File: src/rtl/board_renderer.sv
// board_renderer: walks board RAM and streams clear, cell and turn-indicator
// pixels to the VGA adapter, one registered pixel per cycle.
module board_renderer #(
    parameter int BOARD_W  = 8,
    parameter int BOARD_H  = 8,
    parameter int CELL_PX  = 16,
    parameter int PITCH    = 17,
    parameter int ORIGIN_X = 1,
    parameter int ORIGIN_Y = 1,
    parameter int SCREEN_W = 160,
    parameter int SCREEN_H = 120,
    parameter int IND_X    = 138,
    parameter int IND_Y    = 30
) (
    input  logic       clk,
    input  logic       reset,
    input  logic       start,
    input  logic [1:0] mode,
    input  logic [2:0] tgt_x,
    input  logic [2:0] tgt_y,
    input  logic [2:0] cur_x,
    input  logic [2:0] cur_y,
    input  logic       sel_valid,
    input  logic [2:0] sel_x,
    input  logic [2:0] sel_y,
    input  logic       turn_player,
    output logic [5:0] cell_addr,
    input  logic [5:0] cell_value,
    output logic [4:0] glyph_code,
    output logic [7:0] glyph_idx,
    input  logic       glyph_bit,
    output logic [7:0] x,
    output logic [6:0] y,
    output logic [2:0] colour,
    output logic       plot,
    output logic       busy,
    output logic       done
);
    localparam int LW   = $clog2(CELL_PX);
    localparam int CW   = 2 * LW;
    localparam int NCLR = SCREEN_W * SCREEN_H;
    localparam int KW   = $clog2(NCLR);

    // state | meaning
    // IDLE  | waiting for start
    // CLEAR | full-screen white raster, x fastest
    // FETCH | board RAM address presented
    // WAIT  | RAM data returns, latched at end of cycle
    // DRAW  | one cell's pixels
    // IND   | turn-indicator square
    // DONE  | one-cycle completion pulse
    typedef enum logic [2:0] {
        S_IDLE,
        S_CLEAR,
        S_FETCH,
        S_WAIT,
        S_DRAW,
        S_IND,
        S_DONE
    } state_t;

    state_t          state_q, state_d;
    logic [1:0]      mode_q, mode_d;
    logic [2:0]      cx_q, cx_d;
    logic [2:0]      cy_q, cy_d;
    logic [5:0]      cell_q, cell_d;
    logic [CW-1:0]   c_q, c_d;
    logic [KW-1:0]   clr_cnt_q, clr_cnt_d;
    logic [7:0]      clr_x_q, clr_x_d;
    logic [6:0]      clr_y_q, clr_y_d;
    logic [7:0]      x_q, x_d;
    logic [6:0]      y_q, y_d;
    logic [2:0]      colour_q, colour_d;
    logic            plot_q, plot_d;

    logic [LW-1:0]   col;
    logic [LW-1:0]   row;
    logic            c_last;
    logic [8:0]      px9;
    logic [8:0]      py9;
    logic            unused_px;
    logic            on_edge;
    logic            sel_hit;
    logic            cur_hit;
    logic            owner;
    logic [4:0]      code;
    logic [2:0]      cell_colour;

    assign col        = c_q[LW-1:0];
    assign row        = c_q[CW-1:LW];
    assign c_last     = (c_q == CW'(CELL_PX * CELL_PX - 1));
    assign owner      = cell_q[5];
    assign code       = cell_q[4:0];

    assign cell_addr  = {cy_q, cx_q};
    assign glyph_code = cell_q[4:0];
    assign glyph_idx  = 8'(c_q);
    assign x          = x_q;
    assign y          = y_q;
    assign colour     = colour_q;
    assign plot       = plot_q;
    assign busy       = (state_q != S_IDLE) && (state_q != S_DONE);
    assign done       = (state_q == S_DONE);

    // Pixel coordinates are formed at 9 bits and truncated onto the output bus.
    always_comb begin
        px9 = 9'(ORIGIN_X) + 9'(cx_q) * 9'(PITCH) + 9'(col);
        py9 = 9'(ORIGIN_Y) + 9'(cy_q) * 9'(PITCH) + 9'(row);
        if (state_q == S_IND) begin
            px9 = 9'(IND_X) + 9'(col);
            py9 = 9'(IND_Y) + 9'(row);
        end
    end

    assign unused_px = ^{px9[8], py9[8:7]};

    assign on_edge = (row == '0) || (row == LW'(CELL_PX - 1)) ||
                     (col == '0) || (col == LW'(CELL_PX - 1));
    assign sel_hit = sel_valid && (sel_x == cx_q) && (sel_y == cy_q);
    assign cur_hit = (cur_x == cx_q) && (cur_y == cy_q);

    // Glyphs are only revealed for the side whose turn it is.
    always_comb begin
        cell_colour = owner ? 3'b100 : 3'b001;
        if (sel_hit && on_edge) begin
            cell_colour = 3'b010;
        end else if (code == 5'b00000) begin
            cell_colour = 3'b000;
        end else if (code == 5'b11111) begin
            cell_colour = 3'b111;
        end else if (glyph_bit && (owner == turn_player)) begin
            cell_colour = 3'b111;
        end else if (cur_hit) begin
            cell_colour = owner ? 3'b110 : 3'b011;
        end
    end

    always_comb begin
        state_d   = state_q;
        mode_d    = mode_q;
        cx_d      = cx_q;
        cy_d      = cy_q;
        cell_d    = cell_q;
        c_d       = c_q;
        clr_cnt_d = clr_cnt_q;
        clr_x_d   = clr_x_q;
        clr_y_d   = clr_y_q;
        x_d       = x_q;
        y_d       = y_q;
        colour_d  = colour_q;
        plot_d    = 1'b0;

        case (state_q)
            S_IDLE: begin
                if (start) begin
                    mode_d = mode;
                    c_d    = '0;
                    cx_d   = '0;
                    cy_d   = '0;
                    case (mode)
                        2'b00: begin
                            state_d   = S_CLEAR;
                            clr_cnt_d = KW'(NCLR - 1);
                            clr_x_d   = '0;
                            clr_y_d   = '0;
                        end
                        2'b01: state_d = S_FETCH;
                        2'b10: begin
                            state_d = S_FETCH;
                            cx_d    = tgt_x;
                            cy_d    = tgt_y;
                        end
                        default: state_d = S_IND;
                    endcase
                end
            end

            S_CLEAR: begin
                plot_d   = 1'b1;
                x_d      = clr_x_q;
                y_d      = clr_y_q;
                colour_d = 3'b111;
                if (clr_x_q == 8'(SCREEN_W - 1)) begin
                    clr_x_d = '0;
                    clr_y_d = clr_y_q + 7'd1;
                end else begin
                    clr_x_d = clr_x_q + 8'd1;
                end
                if (clr_cnt_q == '0) begin
                    state_d = S_FETCH;
                    cx_d    = '0;
                    cy_d    = '0;
                end else begin
                    clr_cnt_d = clr_cnt_q - KW'(1);
                end
            end

            S_FETCH: begin
                state_d = S_WAIT;
                c_d     = '0;
            end

            S_WAIT: begin
                state_d = S_DRAW;
                cell_d  = cell_value;
            end

            S_DRAW: begin
                plot_d   = 1'b1;
                x_d      = px9[7:0];
                y_d      = py9[6:0];
                colour_d = cell_colour;
                c_d      = c_q + CW'(1);
                if (c_last) begin
                    c_d = '0;
                    if (mode_q == 2'b10) begin
                        state_d = S_DONE;
                    end else if (cx_q == 3'(BOARD_W - 1)) begin
                        cx_d = '0;
                        if (cy_q == 3'(BOARD_H - 1)) begin
                            cy_d    = '0;
                            state_d = S_IND;
                        end else begin
                            cy_d    = cy_q + 3'd1;
                            state_d = S_FETCH;
                        end
                    end else begin
                        cx_d    = cx_q + 3'd1;
                        state_d = S_FETCH;
                    end
                end
            end

            S_IND: begin
                plot_d   = 1'b1;
                x_d      = px9[7:0];
                y_d      = py9[6:0];
                colour_d = turn_player ? 3'b100 : 3'b001;
                c_d      = c_q + CW'(1);
                if (c_last) begin
                    c_d     = '0;
                    state_d = S_DONE;
                end
            end

            S_DONE: state_d = S_IDLE;

            default: state_d = S_IDLE;
        endcase
    end

    always_ff @(posedge clk or posedge reset) begin
        if (reset) begin
            state_q   <= S_IDLE;
            mode_q    <= '0;
            cx_q      <= '0;
            cy_q      <= '0;
            cell_q    <= '0;
            c_q       <= '0;
            clr_cnt_q <= '0;
            clr_x_q   <= '0;
            clr_y_q   <= '0;
            x_q       <= '0;
            y_q       <= '0;
            colour_q  <= '0;
            plot_q    <= 1'b0;
        end else begin
            state_q   <= state_d;
            mode_q    <= mode_d;
            cx_q      <= cx_d;
            cy_q      <= cy_d;
            cell_q    <= cell_d;
            c_q       <= c_d;
            clr_cnt_q <= clr_cnt_d;
            clr_x_q   <= clr_x_d;
            clr_y_q   <= clr_y_d;
            x_q       <= x_d;
            y_q       <= y_d;
            colour_q  <= colour_d;
            plot_q    <= plot_d;
        end
    end

endmodule

File: config.mk
export PLATFORM = asap7
export DESIGN_NAME = board_renderer
export DESIGN_NICKNAME = d
export VERILOG_FILES = /design/src/rtl/board_renderer.sv
export SDC_FILE = /design/constraint.sdc
export NUM_CORES = 1
export LEC_CHECK = 0
export ABC_CLOCK_PERIOD_IN_PS = 365
export BUFFER_PORTS_ARGS = -buffer_cell BUFx2_ASAP7_75t_R
export CORE_ASPECT_RATIO = 1.1
export CORE_MARGIN = 1
export CORE_UTILIZATION = 43
export CORNER = BC
export CTS_CLUSTER_SIZE = 12
export DETAILED_ROUTE_END_ITERATION = 8
export PLACE_DENSITY = 0.69
export SLEW_MARGIN = 20
export SYNTH_ARGS = -nofsm -noshare
export SYNTH_HDL_FRONTEND = slang
export SYNTH_SLANG_ARGS = --single-unit
File: constraint.sdc
# times in ps, capacitances in fF
create_clock -name clk -period 365 [get_ports clk]
set_input_delay 36.5 -clock clk [delete_from_list [all_inputs] [get_ports clk]]
set_output_delay 36.5 -clock clk [all_outputs]
set_load 2 [all_outputs]
Word-level counts from Yosys, hierarchy flattened --
Index checks and enable logic that the tools add are counted. Widths: inputs -> output; s select.
Word-level totals: register bits after elaboration 74, input bits 32, logic and storage cells 142
Operators by class: add/subtract/negate cells 12, multipliers 2, eq/ne operators 31, muxes and demuxes 52, reductions and logical operators 32
Operators by type and width (number):
- $mux 3 | 27
- $mux 8 | 6
- $mux 15 | 3
- $pmux 8 s2 | 2
- $pmux 15 s2 | 1
- $mux 7 | 4
- $pmux 7 s2 | 2
- $pmux 3 s3 | 3
- $pmux 8 s3 | 1
- $pmux 3 s6 | 1
- $add 8x1->8 const B | 2
- $eq 8x8->1 const B | 2
- $ne 2x2->1 const B | 8
- $eq 3x3->1 const B | 5
- $logic_not 15->1 | 1
- $sub 15x1->15 const B | 1
- $eq 3x3->1 | 4
- $reduce_and 4->1 | 3
- $reduce_bool 3->1 | 4
- $add 1x8->8 const A | 1
- $add 8x4->8 | 1
- $add 8x4->8 const A | 1
- $eq 4x4->1 const B | 2
- $logic_not 4->1 | 2
- 29 further kinds | 42

Logic depth before layout (Yosys ltp) --
Gate-level depths: netlist of run 1.
depth in word-level cells 8, depth in mapped cells 9

Worst setup path after synthesis of run 1 --
Ideal clock, no wire load.
kind register to register, start point register cy_q[1], end point register y_q[3], in the netlist y[3], arrival time 273.3 ps, required time 349.8 ps, path slack 76.5 ps, stages on the path, launching flop included 9, path buffers 0, clock period less this slack 288.5 ps, path through DFFASRHQNx1 -> FAx1 -> AND3x1 -> FAx1 -> FAx1 -> INVx1 -> AO221x1 -> OA211x2 -> AOI21x1
Between the ends: cells in the longest elaborated chain, start to end 5
Ends and longest elaborated chain:
- from (decl) | RTL line 65 | logic [2:0] cy_q, cy_d;
- from (signal assigned) | RTL line 271 | cy_q <= cy_d;
- $mul 3x5->7 | RTL line 108 | py9 = 9'(ORIGIN_Y) + 9'(cy_q) * 9'(PITCH) + 9'(row);
- $add 1x7->7 | RTL line 108
- $add 7x4->7 | RTL line 108
- $mux 7 | RTL line 109 | if (state_q == S_IND) begin
- $pmux 7 s2 | RTL line 153 | case (state_q)
- to (signal assigned) | RTL line 278 | y_q <= y_d;
- to (decl) | RTL line 72 | logic [6:0] y_q, y_d;
Every way passes these cells. A chain may end at the register's enable or synchronous reset.

Worst setup path in the final report of run 1 --
Ends and elaborated chain as after synthesis.

==> impl_results.md, run 1 <==
- Row cnt: 50
- Slew Limit Headroom: approximately two thirds
- Worst Path Buf+Inv: 1
- Yosys warnings: 1
- CP Data Arrival Time: 344 ps
- Number of setup buffers added after CTS: 0
- RR Endpoint: y[3]
- Max-slew violation count: 0
- Die W: 14.4 um
- Top Ports: between 70 and 80
- Crit-path cells: FAx1 > AND3x1 > FAx1 > FAx1 > INVx1 > AO221x1 > OA211x2 > AOI21x1
- Synth Register Bits: 74
- Status: finished clean
- FF-to-FF setup slack: 55 ps
- Setup Skew: slightly above 3 ps
- Finished Core Util: approximately half
- Remaining antenna violation count after routing: 0
- Main flop type after synthesis: DFFASRHQNx1
- FILL cells: about 900
- Share of layout cells above drive strength 1: roughly 33%
- Largest fanout on the critical path: 6
- RSZ-0062 raised after global routing: no
- DR WL/cell: ~2.1 um
- Min cycle time layout: approximately 310 ps
- Setup slack after layout: ~55 ps
- Netlist Area Pre-Place: roughly 73 um2
- Worst Max-Slew Pin Slew: between 100 and 150 ps
- Max clock buf depth: 2
- Reg2Reg Depth: 8
- Seq/Total Area, Yosys: about two fifths
- Critical Path Max Stage Delay: 71 ps
- Synth area leaders: DFFASRHQNx1 (38%), AO21x1 (5.0%), XNOR2x2 (4.8%), INVx1 (4.6%), AND3x1 (4.3%)
- Initial core utilization: a little over two fifths
- Fmax: 3230 MHz
- Core Area: around 170 um2
- Clk slew on worst S/H paths: approximately 18 ps
- Total track usage: under 10%
- Leak: around 0.05 uW
- Reg2reg start: cy_q[1]
- Area growth from synthesis to layout: 17.4%
- WS Path Type: reg2reg
- Synth Area per Inst: between 0.1 and 0.15 um2
- Element type at the critical path end: flip-flop
- Hold Path Class: in2reg
- Setup violators final: 0
- Initial DRT Pass Iterations: 4
- Cell Pwr Density: roughly 5700 nW/um2
- H-tree depth: 3
- Cts bufs inserted: 9
- I/O Buffers: just over 70
- Final net count: just over 700
- Final HPWL DP: 1240 um
- Residual DRC: 0
- CP startpoint kind: flip-flop
- CTS tree: built
- Diode count: 0
- Hold_ws: 7.07 ps
- VDD IR max: 1.98 mV
- Num Clock Sinks: 74
- Yosys cell types: 36
- Die Span Y: ~16 um
- Final TNS setup: 0 ps
- Final Cell Area: 85.6 um2
- WHS Endpoint: mode_q[1]
- Setup WS pre-CTS: around 59 ps
- Dpl cell area: slightly above 80 um2
- Vias in the first global route: 5133
- Asr flop ratio synth: 100%
- First-pass GRT wire length: 2570 um
- Via density: roughly 7.3
- Total congestion overflow: 0
- Routability congestion estimate from global placement: around 0.57
- Synth cell count leaders: INVx1 (77), DFFASRHQNx1 (74), AO21x1 (42)
- Hold Fails Final Rpt: 0
- Post-CTS sizing: 0
- CP max-delay cell: FAx1
- Cells after Synth: 543
- Largest net degree at the start of global routing: 75
- Final wirelength: roughly 1700 um
- Hold Crit Start: mode[1]
- Most common cell on crit path: FAx1
- Worst Setup SP: cy_q[1]
- Vias: 5697
- Number of max-cap violations: 0
- Die area: between 200 and 250 um2
- Clock Tree Root: BUFx4
- Final period util: 84.9%
- Iter 0 DRT Violations: around 170
- Top cell type's share of synthesized area: between 30% and 40%
- Clock latency on the worst-skew pair: about 48 ps
- Hold Path Cell Cnt: 2
- Leading area contributor after synthesis: DFFASRHQNx1
- CP top delay family: adder cells
- Count leader, synth: INVx1
- WP data required: ~400 ps
[state kept, by name, summed over array words and instances (netlist names)]
name / flops
clr_cnt_q: 15
clr_x_q: 8
glyph_idx: 8
x: 8
clr_y_q: 7
y: 7
cell_q: 6
colour: 3
cx_q: 3
cy_q: 3
state_q: 3
mode_q: 2
plot: 1
[worst max path at each step]
| stage | end | cells past startpoint | slack (ps) |
|---|---|---|---|
| 2_1_floorplan | y[3] | 8 | 77 |
| 3_3_place_gp | y[3] | 8 | 63 |
| 3_5_place_dp | y[3] | 8 | 59 |
| 4_1_cts | y[3] | 8 | 56 |
| 5_1_grt | y[3] | 8 | 45 |
| 6_report | y[3] | 8 | 55 |
[power breakdown]
part / switching (uW) / leakage [uW] / internal, uW / total (uW)
clock network: 112 / 0.00179 / 141 / 254
registers: 0.342 / 0.00806 / 194 / 194
logic: 21.2 / 0.0404 / 16.4 / 37.6
[cell type report]
| cell class | count | area, um2 | area share, % |
|---|---|---|---|
| tap | 100 | 2.92 | 3.41 |
| tie | 74 | 3.24 | 3.78 |
| timing repair buffer | 87 | 6.94 | 8.11 |
| clock buffer | 14 | 1.97 | 2.30 |
| clock inverter | 2 | 0.160 | 0.187 |
| inverter | 77 | 3.38 | 3.95 |
| multi-input combinational | 357 | 38.9 | 45.5 |
| sequential | 74 | 28.1 | 32.8 |
[cells in the final DEF, fill, tap and decap left out, types with 2 or more instances in the layout]
cell type / Yosys / final
OA211x2: 16 / 16
BUFx8: 0 / 2
OR4x1: 9 / 9
INVx1: 77 / 76
FAx1: 5 / 5
AO31x2: 2 / 2
NOR2x1: 16 / 16
BUFx4: 0 / 9
DFFASRHQNx1: 74 / 74
TIEHIx1: 1 / 74
OA22x2: 2 / 2
OR5x1: 3 / 3
OA222x2: 2 / 2
AND2x2: 24 / 24
BUFx12: 0 / 3
AND5x1: 5 / 5
AOI21x1: 11 / 11
XOR2x2: 12 / 12
NAND2x1: 30 / 30
OA21x2: 28 / 28
NOR3x1: 2 / 2
OAI21x1: 21 / 21
AO221x1: 7 / 7
BUFx2: 32 / 78
BUFx3: 2 / 7
AO32x1: 17 / 17
AO21x1: 42 / 42
MAJx2: 2 / 2
BUFx16f: 0 / 2
OR2x2: 10 / 10
OR3x1: 17 / 17
AOI22x1: 6 / 6
XNOR2x2: 22 / 22
AND3x1: 36 / 36
AND4x1: 5 / 5
[kinds of logic after synthesis]
| kind of cell | count (synthesis) | share of synthesized area, % |
|---|---|---|
| compound gates | 157 | 24.2 |
| xor+xnor | 34 | 7.48 |
| fa+ha+maj | 7 | 1.76 |
| buf+inv | 111 | 8.06 |
| flops | 74 | 38.5 |
| other cells | 1 | 0.0600 |
| simple gates | 159 | 20.0 |
[routing by layer]
layer	GRT usage (%)	routed length [um]
M5	2.41	53
M3	18.3	844
M7	0	0
M4	2.36	178
M6	0	0
M2	20.4	588
[what timing repair did]
| action | in CTS | in global routing |
|---|---|---|
| endpoints found under the setup margin | 0 | 0 |
| hold endpoints to repair | 5 | 4 |
| hold buffers | 5 | 2 |
[per-stage QoR]
stage	cells	total power, uW
finish	785	486
detailed placement	760	233
floorplan	616	222
CTS	781	484
global placement	760	233
global route	785	499
No activity file was read; power rests on OpenSTA's default activity.
==> run 2: changes to the inputs <==
--- a/config.mk
+++ b/config.mk
@@ -5,7 +5,7 @@
 export SDC_FILE = /design/constraint.sdc
 export NUM_CORES = 1
 export LEC_CHECK = 0
-export ABC_CLOCK_PERIOD_IN_PS = 365
+export ABC_CLOCK_PERIOD_IN_PS = 316
 export BUFFER_PORTS_ARGS = -buffer_cell BUFx2_ASAP7_75t_R
 export CORE_ASPECT_RATIO = 1.1
 export CORE_MARGIN = 1
==> constraint.sdc (replaced) <==
# times in ps, capacitances in fF
create_clock -name clk -period 316 [get_ports clk]
set_input_delay 31.6 -clock clk [delete_from_list [all_inputs] [get_ports clk]]
set_output_delay 31.6 -clock clk [all_outputs]
set_load 2 [all_outputs]
==> run 2 against run 1 <==
Global-route usage up 0.32 points. Core utilization up 0.17 points. Sequential share of layout area down 0.11 points. Non-clock buffer count up 10. Power up 8.6%. Design area up 0.32%. Die area unchanged. Via count up 1.2%. Clock power up 3%. Critical path type unchanged. Largest power group unchanged.
==> impl_results.md, run 2 (synthesis gave the netlist of run 1 again) <==
- Biggest register: clr_cnt_q
- Commonest non-fill, non-tap cell in the layout: BUFx2
- Fmax: 3470 MHz (+7.5%)
- Worst Setup SP: cy_q[1]
- Most frequent cells in the layout: BUFx2 (77), INVx1 (76), DFFASRHQNx1 (74), TIEHIx1 (74), AO21x1 (42)
- WP data required: 351 ps (-48 ps)
- Setup Skew: 2.81 ps (-0.225 ps)
- Final wirelength: 1720 um (+3.3%)
- Worst Max-Slew Pin Slew: 150 ps (+43.5 ps)
- Reg2reg start: cy_q[1]
- Largest net degree at the start of global routing: 44 (-41%)
- Initial DRT Pass Iterations: 4 (unchanged)
- Vias in the first global route: 5298 (+3.2%)
- Hold Crit Start: mode[0]
- Largest fanout on the critical path: 3 (-3)
- Setup slack after layout: 27.7 ps (-27.4 ps)
- Number of setup buffers added after CTS: 0 (unchanged)
- Max clock buf depth: 2 (unchanged)
- Iter 0 DRT Violations: 145 (-16%)
- Slew Limit Headroom: 53.2% (-14 points)
- Final net count: 727 (+1.4%)
- Die area: 226 um2 (unchanged)
- Hold Fails Final Rpt: 0 (unchanged)
- First-pass GRT wire length: 2680 um (+4.1%)
- Clock Tree Root: BUFx4
- H-tree depth: 3 (unchanged)
- Die Span Y: 15.7 um (unchanged)
- Total track usage: 9.23% (+0.32 points)
- Hold_ws: 4.19 ps (-2.89 ps)
- CP startpoint kind: flip-flop
- Finished Core Util: 51.4% (+0.17 points)
- Setup WS pre-CTS: 30.9 ps (-28.2 ps)
- Min cycle time layout: 288 ps (-21.6 ps)
- FILL cells: 853 (-3.4%)
- Cts bufs inserted: 9 (unchanged)
- CTS hold repair buffers: 6 (+1)
- Share of layout cells above drive strength 1: 34.0% (+0.87 points)
- Clk slew on worst S/H paths: 17 ps (about the same)
- Status: finished clean
- Row cnt: 50 (unchanged)
- Diode count: 0 (unchanged)
- CTS tree: built
- I/O Buffers: 71 (unchanged)
- Hold Path Class: in2reg
- Post-CTS sizing: 0 (unchanged)
- Setup violators final: 0 (unchanged)
- Area growth from synthesis to layout: 17.8%
- Total congestion overflow: 0 (unchanged)
- Cell Pwr Density: 6140 nW/um2 (+8.3%)
- Critical Path Max Stage Delay: 65 ps (-6 ps)
- Final period util: 91.2% (+6.3 points)
- Final HPWL DP: 1320 um (+6.4%)
- Core Area: 167 um2 (unchanged)
- Final TNS setup: 0 ps (unchanged)
- Most common cell on crit path: FAx1
- RSZ-0062 raised after global routing: no
- CP Data Arrival Time: 323 ps (-21 ps)
- Initial core utilization: 43.7% (unchanged)
- Max FFs per register: 15 (unchanged)
- Die W: 14.4 um (unchanged)
- Tot Pwr: 527 uW (+8.6%)
- DR WL/cell: 2.16 um (+2.1%)
- Element type at the critical path end: flip-flop
- Residual DRC: 0 (unchanged)
- Crit-path cells: FAx1 > AND3x1 > FAx1 > FAx1 > INVx1 > AO221x1 > OA211x2 > AOI21x1
- CP max-delay cell: FAx1
- Leak: 0.0512 uW (+1.8%)
- Num Clock Sinks: 74 (unchanged)
- Top Ports: 72 (unchanged)
- Number of max-cap violations: 0 (unchanged)
- VDD IR max: 2.35 mV (+19%)
- Clock latency on the worst-skew pair: 47 ps (about the same)
- Via density: 7.26 (about the same)
- Vias: 5765 (+1.2%)
- Max-slew violation count: 0 (unchanged)
- Remaining antenna violation count after routing: 0 (unchanged)
- Routability congestion estimate from global placement: 0.573 (about the same)
- WS Path Type: reg2reg
## run 2: report_power, final
part           switching (uW)  internal (uW)
clock network             122            140
logic                    24.2           16.4
registers               0.390            225
## run 2: per-stage QoR
| step | std cells | area [um2] |
|---|---|---|
| after floorplan | 616 | 76.1 |
| after global placement | 773 | 83.5 |
| after detailed placement | 773 | 83.5 |
| after CTS | 794 | 85.8 |
| after global routing | 794 | 85.8 |
| final | 794 | 85.8 |
## run 2: final timing paths
kind | slack [ps] | cells past startpoint | end
max reg2reg | 28 | 8 | y[3]
min reg2reg | 39 | 1 | x[7]
max in group asynchronous | 225 | 3 | x[0]
min | 4 | 2 | mode_q[0]
min in group asynchronous | 17 | 2 | clr_cnt_q[12]
max | 28 | 8 | y[3]
## run 2: per-layer routing
layer / up-vias / GRT usage (%) / wire length, um
M3: 401 / 19.8 / 900
M7: - / 0 / 0
M2: 3226 / 20.1 / 586
M5: 0 / 2.35 / 46
M1: 2082 / - / -
M4: 56 / 2.48 / 186
M6: 0 / 0 / 0
## run 2: cell type report
type	count	area (um2)	share of cell area, %
tie	74	3.24	3.77
timing repair buffer	97	7.48	8.71
multi-input combinational	357	38.9	45.3
sequential	74	28.1	32.7
clock buffer	14	1.79	2.09
clock inverter	1	0.0729	0.0849
tap	100	2.92	3.40
inverter	77	3.38	3.94
## run 2: critical path, delay by kind of cell, from the launching register on
| kind | cells | cell delay [ps] |
|---|---|---|
| simple gates | 1 | 26 |
| compound gates | 3 | 58 |
| buf+inv | 1 | 8 |
| fa+ha+maj | 3 | 133 |
| flops | 1 | 51 |
==> run 3: changes to the inputs <==
--- a/config.mk
+++ b/config.mk
@@ -7,13 +7,12 @@
 export LEC_CHECK = 0
 export ABC_CLOCK_PERIOD_IN_PS = 316
 export BUFFER_PORTS_ARGS = -buffer_cell BUFx2_ASAP7_75t_R
-export CORE_ASPECT_RATIO = 1.1
 export CORE_MARGIN = 1
-export CORE_UTILIZATION = 43
+export CORE_UTILIZATION = 59
 export CORNER = BC
 export CTS_CLUSTER_SIZE = 12
 export DETAILED_ROUTE_END_ITERATION = 8
-export PLACE_DENSITY = 0.69
+export PLACE_DENSITY = 0.87
 export SLEW_MARGIN = 20
 export SYNTH_ARGS = -nofsm -noshare
 export SYNTH_HDL_FRONTEND = slang
==> run 3 against run 2 <==
Register-to-register slack hardly changed. Critical path depth stayed put. Final cell count is 2.6% lower. First-iteration DRC count is 46% lower. Clock skew is 0.11 ps higher.
==> impl_results.md, run 3 (synthesis gave the netlist of run 1 again) <==
- Setup Skew: 2.91 ps (+0.106 ps)
- Worst Setup SP: cy_q[1]
- Fmax: 3450 MHz (-0.40%)
- Via density: 7.48 (+3.0%)
- Hold Path Class: in2reg
- Biggest register: clr_cnt_q
- Highest metal used: M5
- M2 wire length: 511 um (-13%)
- WS Path Type: reg2reg
- Post-CTS sizing: 0 (unchanged)
- Commonest non-fill, non-tap cell in the layout: BUFx2
- CP top delay family: adder cells
- Finished Core Util: 71.0% (+20 points)
- Vias: 5783 (+0.31%)
- Crit-path cells: FAx1 > AND3x1 > FAx1 > FAx1 > INVx1 > AO221x1 > OA211x2 > AOI21x1
- Final HPWL DP: 1210 um (-7.9%)
- Gate power share: 7.9% (+0.2 points)
- Core Area: 120 um2 (-28%)
- DR WL/cell: 2.08 um (-3.9%)
- Hold Fails Final Rpt: 0 (unchanged)
- Hold_ws: 3.00 ps (-1.18 ps)
- Number of max-cap violations: 0 (unchanged)
- Max-slew violation count: 0 (unchanged)
- Crit. path cell count: 8 (unchanged)
- Most common cell on crit path: FAx1
- RSZ-0062 raised after global routing: no
- CP startpoint kind: flip-flop
- Critical Path Max Stage Delay: 65 ps (about the same)
- Final Cell Area: 84.8 um2 (-1.2%)
- Iter 0 DRT Violations: 79 (-46%)
- M4 wire length: 236 um (+27%)
- Top Ports: 72 (unchanged)
- Max FFs per register: 15 (unchanged)
- WL M3: 811 um (-9.9%)
- Cell Int Power: 350 uW (-8.0%)
- Row cnt: 40 (-20%)
- Die Span Y: 13.1 um (-16%)
- Clk slew on worst S/H paths: 18 ps (about the same)
- Reg2Reg Depth: 8 (unchanged)
- Element type at the critical path end: flip-flop
- Remaining antenna violation count after routing: 0 (unchanged)
- Max clock buf depth: 2 (unchanged)
- WP data required: 351 ps (about the same)
- Power share of the sequential group: 44.5% (+1.9 points)
- Residual DRC: 0 (unchanged)
- H-tree depth: 3 (unchanged)
- Worst Max-Slew Pin Slew: 154 ps (+4.10 ps)
- Routability congestion estimate from global placement: 0.589 (+2.7%)
- Setup violators final: 0 (unchanged)
- Final net count: 726 (-0.14%)
- Reg2reg start: cy_q[1]
- Most frequent cells in the layout: BUFx2 (77), INVx1 (76), DFFASRHQNx1 (74), TIEHIx1 (74), AO21x1 (42)
- Min cycle time layout: 289 ps (+1.16 ps)
- CP Data Arrival Time: 324 ps (about the same)
- Largest net degree at the start of global routing: 44 (unchanged)
- Num Clock Sinks: 74 (unchanged)
- CTS tree: built
- Cts bufs inserted: 9 (unchanged)
- Slew Limit Headroom: 52.0% (-1.3 points)
- Final TNS setup: 0 ps (unchanged)
- Total track usage: 11.2% (+2.0 points)
- Worst Path Buf+Inv: 1 (unchanged)
- Status: finished clean
- Clk pwr share: 47.6% (-2.1 points)
- Largest fanout on the critical path: 3 (unchanged)
- Sw Ratio: 30.6% (+2.8 points)
- Clock Tree Root: BUFx4
- Die W: 13.1 um (-9.0%)
- Initial core utilization: 61.0% (+17 points)
- Dpl cell area: 82.8 um2 (-0.94%)
- Diode count: 0 (unchanged)
- Vias in the first global route: 5242 (-1.1%)
- First-pass GRT wire length: 2560 um (-4.4%)
- Hold Path Cell Cnt: 2 (unchanged)
- Leak: 0.0506 uW (-1.1%)
- Cell Pwr Density: 5950 nW/um2 (-3.1%)
- Clock latency on the worst-skew pair: 48 ps (about the same)
- Final period util: 91.6% (+0.37 points)
- Area growth from synthesis to layout: 16.4%
- Total congestion overflow: 0 (unchanged)
- CP max-delay cell: FAx1
- Initial DRT Pass Iterations: 4 (unchanged)
- Hold Crit Start: mode[1]
- Die area: 172 um2 (-24%)
- I/O Buffers: 71 (unchanged)
- VDD IR max: 6.54 mV (+180%)
- Share of layout cells above drive strength 1: 33.9% (-0.095 points)
- Sw Pwr: 154 uW (+5.5%)
- Final wirelength: 1610 um (-6.5%)
- FILL cells: 594 (-30%)
## run 3: cell count changes in the layout (fill, tap and decap cells not counted), sizes merged
cell / before / now
INV: 78 / 81
BUF: 111 / 107
## run 3: path summary, 6_finish.rpt
path	end	slack (ps)
max	y[3]	27
min	mode_q[1]	3
max reg2reg	y[3]	27
min reg2reg	x[1]	39
max in group asynchronous	glyph_idx[1]	233
min in group asynchronous	state_q[0]	10
## run 3: cell type report
type,count,area [um2],area share (%)
Clock buffer,11,1.33,1.56
Clock inverter,4,0.306,0.361
Inverter,77,3.38,3.99
Multi-Input combinational cell,357,38.9,45.9
Sequential cell,74,28.1,33.1
Tap cell,80,2.33,2.75
Tie cell,74,3.24,3.82
Timing Repair Buffer,96,7.28,8.58
## run 3: worst register-to-register path, stage by stage (launching register included)
cell         delay (ps)
DFFASRHQNx1          52
FAx1                 65
AND3x1               26
FAx1                 29
FAx1                 38
INVx1                 8
AO221x1              21
OA211x2              28
AOI21x1               9
## run 3: repair_timing
| action | in CTS | in global routing |
|---|---|---|
| setup buffers | 0 | 0 |
| hold buffers | 6 | 0 |
| endpoints found under the hold margin | 6 | 0 |
## run 3: per-layer routing
metal	vias to the layer above	GRT usage, %
M2	3113	25.1
M6	0	0
M5	0	3.26
M7	-	0
M1	2080	-
M4	64	3.62
M3	526	22.9
## run 3: metrics by stage
stage / total power (uW) / setup slack, ps / std cells
6_report: 505 / 26.5 / 773
3_5_place_dp: 269 / 32.7 / 752
3_3_place_gp: 269 / 37.5 / 752
2_1_floorplan: 257 / 27.5 / 616
5_1_grt: 518 / 17.4 / 773
4_1_cts: 505 / 28.7 / 773
## run 3: power groups by stage
stage	sequential [uW]	clock [uW]	combinational (uW)
after detailed placement	231	0	38.0
after global placement	231	0	37.6
final	225	240	40.0
after global routing	224	252	42.2
after floorplan	232	0	24.4
after CTS	225	241	39.6
